===== src/rtl/instr_decode_queue.sv =====
// Instruction queue with a registered decode stage: FIFO of {ir, pc} feeding a decoded output bundle.
// Optional branch-target adder is enabled by defining INSTR_DECODE_BTARGET_EN.
`timescale 1ns/1ps
module instr_decode_queue #(
    parameter int DEPTH  = 4,
    parameter int DATA_W = 16,
    parameter int PC_W   = 8,
    localparam int AW    = $clog2(DEPTH),
    localparam int CNT_W = $clog2(DEPTH) + 1
) (
    input  logic              clk,
    input  logic              reset_n,
    input  logic              in_valid,
    output logic              in_ready,
    input  logic [15:0]       in_ir,
    input  logic [PC_W-1:0]   in_pc,
    input  logic              flush,
    output logic              out_valid,
    input  logic              out_ready,
    output logic [2:0]        opcode,
    output logic [1:0]        op,
    output logic [1:0]        alu_op,
    output logic [1:0]        shift,
    output logic [2:0]        rn,
    output logic [2:0]        rd,
    output logic [2:0]        rm,
    output logic [2:0]        cond,
    output logic [DATA_W-1:0] sximm5,
    output logic [DATA_W-1:0] sximm8,
    output logic [PC_W-1:0]   out_pc,
    output logic [PC_W-1:0]   btarget,
    output logic [CNT_W-1:0]  count
);
    logic [15+PC_W:0]  r_mem [DEPTH];
    logic [AW-1:0]     r_wr_ptr;
    logic [AW-1:0]     r_rd_ptr;
    logic [CNT_W-1:0]  r_count;
    logic              r_out_valid;
    logic [2:0]        r_opcode;
    logic [1:0]        r_op;
    logic [1:0]        r_shift;
    logic [2:0]        r_rn;
    logic [2:0]        r_rd;
    logic [2:0]        r_rm;
    logic [DATA_W-1:0] r_sximm5;
    logic [DATA_W-1:0] r_sximm8;
    logic [PC_W-1:0]   r_out_pc;

    logic              w_push;
    logic              w_load;
    logic [15:0]       w_head_ir;
    logic [PC_W-1:0]   w_head_pc;
    logic [DATA_W-1:0] w_sximm5;
    logic [DATA_W-1:0] w_sximm8;

    // in_ready is a pure function of occupancy so fetch never sees a path from out_ready.
    assign in_ready  = (r_count < CNT_W'(DEPTH));
    assign w_push    = in_valid && in_ready && !flush;
    assign w_load    = (r_count != '0) && (!r_out_valid || out_ready) && !flush;
    assign w_head_ir = r_mem[r_rd_ptr][15+PC_W:PC_W];
    assign w_head_pc = r_mem[r_rd_ptr][PC_W-1:0];
    assign w_sximm5  = {{(DATA_W-5){w_head_ir[4]}}, w_head_ir[4:0]};
    assign w_sximm8  = {{(DATA_W-8){w_head_ir[7]}}, w_head_ir[7:0]};

    always_ff @(posedge clk) begin
        if (w_push) begin
            r_mem[r_wr_ptr] <= {in_ir, in_pc};
        end
    end

    always_ff @(posedge clk or negedge reset_n) begin
        if (!reset_n) begin
            r_wr_ptr    <= '0;
            r_rd_ptr    <= '0;
            r_count     <= '0;
            r_out_valid <= 1'b0;
            r_opcode    <= '0;
            r_op        <= '0;
            r_shift     <= '0;
            r_rn        <= '0;
            r_rd        <= '0;
            r_rm        <= '0;
            r_sximm5    <= '0;
            r_sximm8    <= '0;
            r_out_pc    <= '0;
        end else if (flush) begin
            r_wr_ptr    <= '0;
            r_rd_ptr    <= '0;
            r_count     <= '0;
            r_out_valid <= 1'b0;
        end else begin
            if (w_push) begin
                r_wr_ptr <= r_wr_ptr + AW'(1);
            end
            if (w_push && !w_load) begin
                r_count <= r_count + CNT_W'(1);
            end else if (w_load && !w_push) begin
                r_count <= r_count - CNT_W'(1);
            end
            if (w_load) begin
                r_rd_ptr    <= r_rd_ptr + AW'(1);
                r_out_valid <= 1'b1;
                r_opcode    <= w_head_ir[15:13];
                r_op        <= w_head_ir[12:11];
                r_shift     <= w_head_ir[4:3];
                r_rn        <= w_head_ir[10:8];
                r_rd        <= w_head_ir[7:5];
                r_rm        <= w_head_ir[2:0];
                r_sximm5    <= w_sximm5;
                r_sximm8    <= w_sximm8;
                r_out_pc    <= w_head_pc;
            end else if (r_out_valid && out_ready) begin
                r_out_valid <= 1'b0;
            end
        end
    end

`ifdef INSTR_DECODE_BTARGET_EN
    logic [PC_W-1:0] r_btarget;
    logic [PC_W-1:0] w_btarget;

    assign w_btarget = w_head_pc + PC_W'(1) + w_sximm8[PC_W-1:0];

    always_ff @(posedge clk or negedge reset_n) begin
        if (!reset_n) begin
            r_btarget <= '0;
        end else if (w_load) begin
            r_btarget <= w_btarget;
        end
    end
    assign btarget = r_btarget;
`else
    assign btarget = '0;
`endif

    assign count     = r_count;
    assign out_valid = r_out_valid;
    assign opcode    = r_opcode;
    assign op        = r_op;
    assign alu_op    = r_op;
    assign shift     = r_shift;
    assign rn        = r_rn;
    assign rd        = r_rd;
    assign rm        = r_rm;
    assign cond      = r_rn;
    assign sximm5    = r_sximm5;
    assign sximm8    = r_sximm8;
    assign out_pc    = r_out_pc;
endmodule


===== config.mk =====
export PLATFORM = ihp-sg13g2
export DESIGN_NAME = instr_decode_queue
export DESIGN_NICKNAME = d
export VERILOG_FILES = /design/src/rtl/instr_decode_queue.sv
export SDC_FILE = /design/constraint.sdc
export NUM_CORES = 1
export LEC_CHECK = 0
export ABC_CLOCK_PERIOD_IN_PS = 1100
export BUFFER_PORTS_ARGS = -buffer_cell sg13g2_buf_2
export CAP_MARGIN = 20
export CORE_MARGIN = 22
export CORE_UTILIZATION = 35
export CTS_BUF_LIST = sg13g2_buf_4 sg13g2_buf_8 sg13g2_buf_16
export DETAILED_ROUTE_END_ITERATION = 12
export REMOVE_ABC_BUFFERS = 1
export SYNTH_ARGS = -nofsm -noshare
export SYNTH_HDL_FRONTEND = slang
export SYNTH_SLANG_ARGS = --single-unit

===== constraint.sdc =====
create_clock -name clk -period 1.1 [get_ports clk]
set_clock_uncertainty 0.1 [all_clocks]
set_input_delay 0.165 -clock clk [delete_from_list [all_inputs] [get_ports clk]]
set_output_delay 0.165 -clock clk [all_outputs]
set_load 0.005 [all_outputs]

# After elaboration in Yosys (flattened, before gate mapping)
# Memory sizes are Yosys's and may differ from the RTL's.
# Cells that the tools add are included.
# W data, S select, Z words.
dict set report word_totals {
  reg_bits 45
  ramBits 96
  wordCells 50
  memories 1
}
dict set report classes {
  n_addsub 4
  magnitude_cmp 1
  mux 12
  bitwise 1
  reduce_logical 18
}
# name depth width read_ports rd_clocked_by_memory_dff wr line
set memory_table {}
lappend memory_table {r_mem 4 24 1 0 1 34} ;# logic [15+PC_W:0] r_mem [DEPTH];
# operator n
set op_table {}
lappend op_table {{$mux W3} 3}
lappend op_table {{$reduce_bool A3 Y1} 3}
lappend op_table {{$mux W2} 4}
lappend op_table {{$logic_and A1 B1 Y1} 7}
lappend op_table {{$mux W1} 5}
lappend op_table {{$add A2 B1 Y2 const B} 2}
lappend op_table {{$logic_not A1 Y1} 4}
lappend op_table {{$reduce_bool A2 Y1} 2}
lappend op_table {{$add A3 B1 Y3 const B} 1}
lappend op_table {{$lt A3 B3 Y1 const B} 1}
lappend op_table {{$sub A3 B1 Y3 const B} 1}
lappend op_table {{$reduce_and A2 Y1} 1}
lappend op_table {{$logic_or A1 B1 Y1} 1}
lappend op_table {{$not A1 Y1} 1}

# Longest topological paths before layout
# Gate-level depths: netlist of run 1.
dict set report depth {
  depth_word 8
  mapped_depth 6
}

# Worst setup path before layout of run 1
# No wires, ideal clock.
dict set report synth_path {
  path_kind {register to register}
  start {register r_count[2], in the netlist count[2]}
  end {memory r_mem[3][10] (netlist bit)}
  setup_ns 0.118
  t_arrival_ns 0.893
  setup_slack_ns -0.011
  stages_incl_launch_ff 7
  n_path_buf 3
  synth_period_minus_slack_ns 1.111
  path_cell_list {dfrbpq_1 > nand2b_2 > buf_8 > or4_1 > buf_8 > buf_16 > mux2_1}
}
dict set report synth_between {
  elab_chain_len 5
}
# item line
set synth_lines {}
lappend synth_lines {{start: declaration} 37} ;# logic [CNT_W-1:0] r_count;
lappend synth_lines {{start signal: assignment} 96} ;# r_count <= r_count + CNT_W'(1);
lappend synth_lines {{start signal: assignment} 98} ;# r_count <= r_count - CNT_W'(1);
lappend synth_lines {{$lt A3 B3 Y1} 57} ;# assign in_ready = (r_count < CNT_W'(DEPTH));
lappend synth_lines {{$logic_and A1 B1 Y1 (2 in a row)} 58} ;# assign w_push = in_valid && in_ready && !flush;
lappend synth_lines {{$mux W1} 66} ;# if (w_push) begin
lappend synth_lines {{$mux W1 (not written as such)} 67} ;# r_mem[r_wr_ptr] <= {in_ir, in_pc};
lappend synth_lines {{end: declaration} 34}
# No other way between the ends.

# Final worst setup path of run 1
dict set report layout_path {
  start {register r_count[2], in the netlist count[2]}
  end {memory r_mem[0][4] (netlist bit)}
}
# Same word-level chain as after synthesis.

==> parameters.txt, run 1 <==
Parameter                              Value

Placement
  Global placer's final weighted congestion ... 0.564
  Count of input and output buffers ... 94
  Detailed-placement wirelength estimate ... 14500 um
  Placed insts ... 559

Pwr
  Largest vdd supply drop ... 8.04 mV
  Lkg Pwr ... 1090 nW
  Power density normalized to cell area ... 1280 nW/um^2

Floorplan
  Initial Utilization ... 35.9%
  Overall die width ... 218 um
  Core area ... 29600 sq um
  Core Rows ... 45
  Number of top-level pins ... 103
  Number of well-tap cells placed ... 0
  Die outline area ... 47600 sq um
  Die Y-Extent ... 218 um

Clock tree
  Post-CTS Hold Buffers ... 27
  CTS Buffer Depth ... 3
  Clock tree from TritonCTS ... done
  Clock-pin slew on the worst setup and hold paths ... 0.02 ns
  Clock latency on the worst-skew pair ... 0.36 ns
  Clk root buf ... buf_8
  Total clock sinks ... 128
  Num CTS Buffers ... 49
  H-tree levels ... 5

Finish
  Non-filler instance count after layout ... 644
  ANT cells ... 0
  Total area of multi-input combinational cells ... 3510 sq um
  Area taken by flip-flops and latches ... 6270 sq um
  Fill count ... 1508
  Synthesis-to-finish area growth ... 38.4%
  Share of final-layout standard cells stronger than drive strength 1 ... 31.2%
  Final #Nets ... 675
  Post-layout util ... 49.7%

Global routing
  Global-route wire length before repair ... 29700 um
  Largest net degree at the start of global routing ... 17
  Metal4 Use GR ... 0.139%
  Global routing usage on Metal3 ... 9.43%
  Global route overflow ... 0
  GRT Resource Usage Total ... 5.60%
  Grt peak-use layer ... Metal2
  Number of antenna violations at the first check in global routing ... 0
  Via count of the first global-routing pass ... 4002
  Global routing usage on Metal2 ... 13.3%

Synth
  Number of synthesized register bits ... 128
  YS warnings ... 1
  Sequential fraction of the synthesis area ... 59.1%
  Post-Synthesis Cell Area ... 10600 sq um
  Post-Syn Instances ... 382
  Post-synthesis xor/xnor area fraction ... 0.684%
  Mux share of post-synthesis cell area ... 29.2%
  Number of unique standard cell types used by synthesis ... 28
  Post-Synthesis Mean Instance Area ... 27.8 sq um
  Area fraction in and, or, nand and nor cells after synthesis ... 2.36%
  Main combinational cell family by area after synthesis ... multiplexers
  Dominant synthesized flop cell ... dfrbpq_1
  Area fraction in compound gates after synthesis ... 0.735%

Detailed routing
  Post-detailed-route via-to-cell ratio ... 5.43
  Violation count after the first detailed-routing iteration ... 80
  Remaining routing DRC violations ... 0
  Wirelength, routed ... 19900 um
  Vias post-DR ... 3497
  DRT Pass-1 Iters ... 4
  Antenna violation net count after detailed routing ... 0
  Routed length per placed instance ... 30.8 um

Timing
  Unrepaired setup endpoints after global routing ... yes
  Tmin final ... 1.11 ns
  Maximum operating frequency ... 900 MHz
  Max-fanout violation count ... 1
  Max-slew violations ... 0
  Max-slew headroom at the worst pin ... 89.8%
  Portion of the clock cycle consumed by the worst path in the final layout ... 101%
  Number of endpoints failing setup at the final stage ... 4
  Slew at the pin with the worst max-slew slack ... 0.255 ns
  Fin. Hold Viols ... 4
  Crit path setup slack, layout ... -0.0105 ns
  Final Hold Slack ... -0.0716 ns

Outcome
  Violations in the final reports ... hold timing, fanout limit, setup timing
  Run status ... finished with violations

Worst setup path
  Maximum fanout along the worst path ... 6
  Depth of the worst register-to-register path ... 5
  Critical path arrival ... 1.25 ns
  Startpoint type of the worst setup path ... register
  Required time of the critical path ... 1.24 ns
  Endpoint type of the worst setup path ... register
  CP Class ... register to register

Flow run
  # Max-Cap Violations ... 0

Min path
  Hold path depth ... 2
  Kind of path behind the tightest hold check ... primary input to register
## synth_stat cells, types with 4 or more instances
master / count / area share, %
dfrbpq_1: 128 / 59
buf_8: 10 / 2.2
buf_4: 8 / 1.1
nor2_1: 6 / 0.41
mux2_2: 4 / 0.75
buf_1: 47 / 3.2
xnor2_1: 5 / 0.68
o21ai_1: 4 / 0.34
mux4_1: 24 / 8.6
inv_1: 4 / 0.21
mux2_1: 116 / 20
## critical path: stages (launching register included)
cell,delay (ns)
dfrbpq_1,0.17
nand2b_2,0.16
nor4_2,0.15
buf_8,0.15
buf_2,0.10
mux2_1,0.16
## metal layers
layer	routed length (um)	vias to the layer above	part of all wire, %
Metal5	0	-	0
Metal2	10600	1578	53
Metal1	-	1895	-
Metal3	9110	24	46
Metal4	176	0	0.89
## where the power goes
part | total, mW | internal, mW | switching [mW]
combinational | 3.87 | 2.57 | 1.30
clock | 5.99 | 4.30 | 1.69
sequential | 8.88 | 8.29 | 0.592
## timing repair
item / 4_1_cts / 5_1_grt
pin swaps: 1 / 0
resized for setup: 21 / 20
endpoints found under the hold margin: 105 / 4
setup endpoints to repair: 114 / 129
setup buffers: 5 / 4
## registers in the layout, indices dropped and copies added, names as in the netlist
name and flops:
cond 3, opcode 3, shift 1, rd 3, r_rd_ptr 2, count 3, sximm8 1, out_valid 1
alu_op 2, sximm5 1, r_wr_ptr 2, r_mem 96, out_pc 8, rm 2
## final cells by class
class	count	share of cell area, %
flip-flops and latches	128	42.7
multi-input cells	179	23.9
repair buffers	180	17.8
clock buffers	49	10.2
tie cells	104	5.14
inverters	4	0.173
## worst paths after layout
path | end | slack, ns | from
worst max-delay path | r_mem[0][4]$_DFFE_PP_ | -0.01 | count[2]$_DFFE_PN0P_
worst min-delay path | r_mem[0][3]$_DFFE_PP_ | -0.07 | in_pc[3]
worst max register to register | r_mem[0][4]$_DFFE_PP_ | -0.01 | count[2]$_DFFE_PN0P_
worst min register to register | r_mem[0][11]$_DFFE_PP_ | 0.21 | r_mem[0][11]$_DFFE_PP_
max in group asynchronous | sximm5[2]$_DFFE_PN0P_ | 0.29 | reset_n
min in group asynchronous | count[1]$_DFFE_PN0P_ | 0.28 | reset_n
## cell families after synthesis
logic type,count (synthesis)
AOI/OAI and AO/OA,8
DFF,128
buffers and inverters,73
and+or+nand+nor,22
muxes,144
xor gates and xnor gates,5
other,2
## metrics by stage
stage          power (mW)  hold WS, ns  worst slack (ns)  cell area, sq um  setup TNS, ns
5_1_grt              19.5      -0.0916           -0.0510             14700          -1.96
2_1_floorplan        10.9        0.118            -0.922             10500         -73.23
3_5_place_dp         12.6        0.209           -0.0350             12200         -0.970
4_1_cts              18.8      -0.0811           -0.0381             14400         -0.543
6_report             18.7      -0.0716           -0.0105             14700        -0.0147
3_3_place_gp         12.5        0.208           -0.0156             12200         -0.167
## layout by cell type, fill, tap and decap left out, types with 2 or more instances in the layout
master	count
buf_8	54
o21ai_1	4
dfrbpq_1	126
nand3_1	2
a21oi_1	3
mux4_1	24
xnor2_1	5
buf_16	30
buf_1	16
nor3_1	2
nor3_2	2
tielo	8
dfrbpq_2	2
mux2_1	116
nor4_2	3
inv_2	2
dlygate4sd3_1	27
mux2_2	4
tiehi	96
nor2_1	6
buf_2	101
inv_1	2
No activity file was read; power rests on OpenSTA's default activity.
==> run 2: changes to the inputs <==
PLACE_DENSITY = 0.54   (was default)
TNS_END_PERCENT = 20   (was default)
==> run 2 against run 1 <==
The run ends with fanout limit unresolved. Wire length shrank 2.5%. First-iteration DRC count up 26%. Global-route usage fell by 0.075 points. Non-clock buffer count is 5 lower. Count of clock-buffer cells in the layout is the same. Flip-flop and latch count stayed put. Fmax increased by 1.2%. Design area down 2.3%. Worst setup slack better by 0.013 ns. Largest cell class unchanged.
==> parameters.txt, run 2 (synthesis gave the netlist of run 1 again) <==
Parameter                              Value

Outcome
  Run status ... finished with violations
  Violations in the final reports ... fanout limit

Finish
  Synthesis-to-finish area growth ... 35.2%
  Top library cells by usage in the layout, fill and taps aside ... dfrbpq_1, mux2_1, buf_2
  Share of final-layout standard cells stronger than drive strength 1 ... 30.5%
  ANT cells ... 0
  Final #Nets ... 670
  Most common cell after layout, fill and taps aside ... dfrbpq_1
  Register bank with the most flops ... r_mem
  Largest register FFs ... 96
  Total area of multi-input combinational cells ... 3510 sq um
  Fill count ... 1600
  Area taken by flip-flops and latches ... 6280 sq um
  Post-layout util ... 48.5%

Worst setup path
  Critical path cell sequence ... nand2b_2 -> or4_1 -> buf_4 -> buf_8 -> mux2_2
  Critical path arrival ... 1.24 ns
  Endpoint type of the worst setup path ... register
  Startpoint type of the worst setup path ... register
  CP Class ... register to register
  Maximum fanout along the worst path ... 7
  Gate family responsible for the most delay along the worst path ... simple AND/OR/NAND/NOR gates
  Required time of the critical path ... 1.24 ns
  Worst stage delay on the critical path ... 0.21 ns
  Cell with the largest stage delay on the worst path ... or4_1
  Combined buffer and inverter count along the critical path ... 2

Detailed routing
  Wirelength, routed ... 19400 um
  Post-detailed-route via-to-cell ratio ... 5.39
  Vias post-DR ... 3444
  Antenna violation net count after detailed routing ... 0
  DRT Pass-1 Iters ... 4
  Routed length per placed instance ... 30.3 um
  Violation count after the first detailed-routing iteration ... 101
  Remaining routing DRC violations ... 0

Min path
  Kind of path behind the tightest hold check ... primary input to register

Timing
  Sum Neg Setup Slack ... 0 ns
  Portion of the clock cycle consumed by the worst path in the final layout ... 99.8%
  Maximum operating frequency ... 911 MHz
  Max-fanout violation count ... 1
  Max-slew violations ... 0
  Number of endpoints failing setup at the final stage ... 0
  Unrepaired setup endpoints after global routing ... yes
  Fin. Hold Viols ... 0
  Max-slew headroom at the worst pin ... 88.6%
  Slew at the pin with the worst max-slew slack ... 0.287 ns
  Crit path setup slack, layout ... 0.00221 ns
  Tmin final ... 1.10 ns

Clock tree
  Clock tree from TritonCTS ... done
  H-tree levels ... 5
  CTS Buffer Depth ... 3
  Total clock sinks ... 128
  Clock-pin slew on the worst setup and hold paths ... 0.02 ns
  Clk root buf ... buf_8
  Num CTS Buffers ... 49
  Clock latency on the worst-skew pair ... 0.36 ns

Global routing
  Global routing usage on Metal2 ... 12.3%
  GRT Resource Usage Total ... 5.53%
  Global routing usage on Metal3 ... 9.98%
  Grt peak-use layer ... Metal2
  Number of antenna violations at the first check in global routing ... 0
  Metal4 Use GR ... 0%
  Via count of the first global-routing pass ... 3968
  Largest net degree at the start of global routing ... 17
  Global-route wire length before repair ... 29200 um
  Global route overflow ... 0

Pwr
  Power consumption ... 18.6 mW
  Power density normalized to cell area ... 1300 nW/um^2
  Lkg Pwr ... 1080 nW
  Largest vdd supply drop ... 18.1 mV

Placement
  Global placer's final weighted congestion ... 0.558
  Count of input and output buffers ... 94
  Detailed-placement wirelength estimate ... 14100 um
  Post-placement worst setup slack ... -0.0575 ns

Floorplan
  Overall die width ... 218 um
  Number of top-level pins ... 103
  Die Y-Extent ... 218 um
  Die outline area ... 47600 sq um
  Initial Utilization ... 35.9%
  Number of well-tap cells placed ... 0
  Core area ... 29600 sq um
  Core Rows ... 45

Flow run
  # Max-Cap Violations ... 0
-- run 2: changes by cell type in the layout (fill, tap and decap cells not counted) --
cell | before | now
buf_4 | 1 | 2
buf_8 | 54 | 50
buf_2 | 101 | 106
buf_1 | 16 | 15
dlygate4sd3_1 | 27 | 28
inv_1 | 2 | 4
dfrbpq_1 | 126 | 125
inv_2 | 2 | 0
dfrbpq_2 | 2 | 3
buf_16 | 30 | 23
-- run 2: area by class of cell --
type,count,area share (%)
clock buffer,49,10.5
inverter,4,0.152
multi-input combinational,179,24.5
sequential,128,43.8
tie,104,5.26
timing repair buffer,175,15.9
-- run 2: tightest hold or removal path, delay by kind of cell --
family	cells	cell delay, ns
AOI/OAI and AO/OA	2	0.16
buffers and inverters	1	0.07
and+or+nand+nor	1	0.09
-- run 2: report_power, final --
| part | internal, mW | switching, mW |
|---|---|---|
| logic | 2.50 | 1.21 |
| registers | 8.29 | 0.577 |
| clock network | 4.30 | 1.71 |
| total | 15.1 | 3.50 |
-- run 2: worst paths after layout --
path	endpoint	slack, ns	from	cells past startpoint
worst max register to register	r_mem[3][2]$_DFFE_PP_	0.002	count[2]$_DFFE_PN0P_	5
max in group asynchronous	out_pc[3]$_DFFE_PN0P_	0.30	reset_n	3
min in group asynchronous	cond[2]$_DFFE_PN0P_	0.25	reset_n	2
worst min register to register	r_mem[2][6]$_DFFE_PP_	0.21	r_mem[2][6]$_DFFE_PP_	1
worst min-delay path	count[2]$_DFFE_PN0P_	0.06	in_valid	4
worst max-delay path	r_mem[3][2]$_DFFE_PP_	0.002	count[2]$_DFFE_PN0P_	5
-- run 2: what timing repair did --
item | in CTS | in global routing
setup endpoints to repair | 59 | 123
gates resized for setup | 7 | 17
hold buffers | 28 | 0
endpoints found under the hold margin | 105 | 0
pin swaps | 0 | 1
setup buffers | 0 | 4
-- run 2: through the flow --
stage                     hold slack, ns  area, sq um  cells
final                             0.0605        14300    639
after global routing              0.0581        14300    639
after CTS                         0.0242        14100    635
after floorplan                    0.118        10500    415
after detailed placement           0.211        12100    558
after global placement             0.208        12100    558
-- run 2: layer usage --
layer | share of wire [%] | vias up | wire [um]
Metal1 | - | 1877 | -
Metal2 | 51 | 1555 | 9830
Metal3 | 49 | 12 | 9480
Metal4 | 0.33 | 0 | 63
Metal5 | 0 | - | 0
==> run 3: changes to the inputs <==
GPL_ROUTABILITY_DRIVEN = 0   (was default)
PLACE_DENSITY = 0.65   (was 0.54)
==> run 3 against run 2 <==
The run ends with hold timing, fanout limit, setup timing unresolved. Die area unchanged. Fmax decreased by 0.85%. Combinational power increased by 4%. First-iteration DRC count decreased by 9.9%. Flip-flop and latch count unchanged. Sequential power about the same. Count of clock-buffer cells in the layout unchanged. Register-to-register slack about the same. Global-route usage about the same.
==> parameters.txt, run 3 (synthesis gave the netlist of run 1 again) <==
Parameter                              Value

Outcome
  Run status ... finished with violations
  Violations in the final reports ... hold timing, fanout limit, setup timing

Timing
  Max-fanout violation count ... 1
  Unrepaired setup endpoints after global routing ... yes
  Portion of the clock cycle consumed by the worst path in the final layout ... 101%
  Maximum operating frequency ... 903 MHz
  Number of endpoints failing setup at the final stage ... 7
  Sum Neg Setup Slack ... -0.0249 ns
  Max-slew violations ... 0
  Crit path setup slack, layout ... -0.00724 ns
  Final Hold Slack ... -0.0656 ns
  Fin. Hold Viols ... 4
  Slew at the pin with the worst max-slew slack ... 0.255 ns
  Tmin final ... 1.11 ns
  Max-slew headroom at the worst pin ... 89.8%

Detailed routing
  Metal4 routed WL ... 274 um
  Remaining routing DRC violations ... 0
  DRT Pass-1 Iters ... 4
  Routed length per placed instance ... 30.9 um
  Vias post-DR ... 3508
  Violation count after the first detailed-routing iteration ... 91
  Post-detailed-route via-to-cell ratio ... 5.47
  Antenna violation net count after detailed routing ... 0
  Metal2 layer wirelength in the final routing ... 10300 um
  Wirelength, routed ... 19800 um
  DR WL Metal3 ... 9170 um

Worst setup path
  CP Class ... register to register
  Maximum fanout along the worst path ... 7
  Depth of the worst register-to-register path ... 5
  Critical path startpoint ... count[2]$_DFFE_PN0P_
  FF-to-FF setup slack ... -0.007 ns
  Gate family responsible for the most delay along the worst path ... simple AND/OR/NAND/NOR gates
  Endpoint type of the worst setup path ... register
  Cell depth of the worst setup path ... 5
  Cell with the largest stage delay on the worst path ... dfrbpq_1
  Worst stage delay on the critical path ... 0.17 ns
  Endpoint of the worst-slack reg-to-reg timing path ... r_mem[0][4]$_DFFE_PP_
  Reg-to-reg startpoint ... count[2]$_DFFE_PN0P_
  Startpoint type of the worst setup path ... register
  Termination of the worst setup path ... r_mem[0][4]$_DFFE_PP_
  Critical path arrival ... 1.25 ns
  Required time of the critical path ... 1.24 ns
  Combined buffer and inverter count along the critical path ... 2
  Critical path cell sequence ... nand2b_2 -> nor4_2 -> buf_8 -> buf_1 -> mux2_1

Finish
  Synthesis-to-finish area growth ... 36.4%
  Share of final-layout standard cells stronger than drive strength 1 ... 30.9%
  Register bank with the most flops ... r_mem
  Top library cells by usage in the layout, fill and taps aside ... dfrbpq_1, mux2_1, buf_2
  Largest register FFs ... 96
  Final #Nets ... 672
  ANT cells ... 0
  Non-filler instance count after layout ... 641
  Most common cell after layout, fill and taps aside ... dfrbpq_1

Floorplan
  Number of well-tap cells placed ... 0
  Initial Utilization ... 35.9%
  Overall die width ... 218 um
  Die outline area ... 47600 sq um
  Number of top-level pins ... 103
  Core area ... 29600 sq um
  Die Y-Extent ... 218 um
  Core Rows ... 45

Min path
  Hold path depth ... 2
  Kind of path behind the tightest hold check ... primary input to register

Clock tree
  Clk root buf ... buf_8
  Clock tree from TritonCTS ... done
  H-tree levels ... 5
  Post-CTS Hold Buffers ... 27
  Clock-pin slew on the worst setup and hold paths ... 0.02 ns
  Clock latency on the worst-skew pair ... 0.36 ns
  CTS Buffer Depth ... 3
  Num CTS Buffers ... 49
  Total clock sinks ... 128

Global routing
  Via count of the first global-routing pass ... 3978
  Number of antenna violations at the first check in global routing ... 0
  Global route overflow ... 0
  GRT Resource Usage Total ... 5.57%
  Global-route wire length before repair ... 29600 um
  Largest net degree at the start of global routing ... 17

Pwr
  Power consumption ... 18.7 mW
  Lkg Pwr ... 1090 nW
  Largest vdd supply drop ... 22.5 mV
  Power density normalized to cell area ... 1290 nW/um^2

Flow run
  # Max-Cap Violations ... 0

Placement
  Placed insts ... 559
  Detailed-placement wirelength estimate ... 14500 um
  Count of input and output buffers ... 94
run 3: changes by cell type in the layout (fill, tap and decap cells not counted):
cell           change
buf_8              +5
dlygate4sd3_1      -1
buf_16             +1
dfrbpq_1           +1
buf_2              -6
buf_1              +1
buf_4              +2
inv_2              +2
dfrbpq_2           -1
inv_1              -2
run 3: power by group:
part / switching, mW / internal [mW]
Sequential: 0.588 / 8.29
Clock: 1.68 / 4.30
Combinational: 1.30 / 2.56
Total: 3.57 / 15.1
run 3: timing repair:
action                     CTS  global route
setup endpoints to repair  114           125
gates resized for setup     16            12
gates cloned                 0             0
setup buffers                0             6
hold endpoints to repair   105             4
pin swaps                    1             0
run 3: per-stage QoR:
stage / utilization (%) / instance area [sq um] / setup slack, ns
floorplan: - / 10500 / -0.922
detailed placement: 41.3 / 12200 / -0.0350
CTS: 48.4 / 14300 / -0.0381
global placement: 41.3 / 12200 / -0.0156
global route: 49.0 / 14500 / -0.0684
finish: 49.0 / 14500 / -0.00724
run 3: worst register-to-register path: stages, from the launching register on:
cell and delay (ns):
dfrbpq_1 0.17, nand2b_2 0.16, nor4_2 0.15, buf_8 0.15, buf_1 0.09, mux2_1 0.16
run 3: cell type report:
type                    instances  area, sq um
clock buffers                  49         1500
fillers                      1538        15100
inverters                       4         25.4
multi-input cells             179         3510
flip-flops and latches        128         6270
tie cells                     104          755
repair buffers                177         2400
run 3: worst min-delay path by stage:
stage	start	endpoint	slack, ns
4_1_cts	in_pc[3]	r_mem[0][3]$_DFFE_PP_	-0.08
5_1_grt	in_pc[3]	r_mem[0][3]$_DFFE_PP_	-0.08
6_report	in_pc[3]	r_mem[0][3]$_DFFE_PP_	-0.07
2_1_floorplan	flush	count[2]$_DFFE_PN0P_	0.12
3_3_place_gp	r_mem[1][22]$_DFFE_PP_	r_mem[1][22]$_DFFE_PP_	0.21
3_5_place_dp	opcode[0]$_DFFE_PN0P_	opcode[0]$_DFFE_PN0P_	0.21
run 3: layer usage:
metal   part of all wire [%]  vias to the layer above  GRT usage (%)
Metal1                     -                     1888              -
Metal2                    52                     1583           13.1
Metal3                    46                       37           9.49
Metal4                   1.4                        0          0.102
Metal5                     0                        -              0
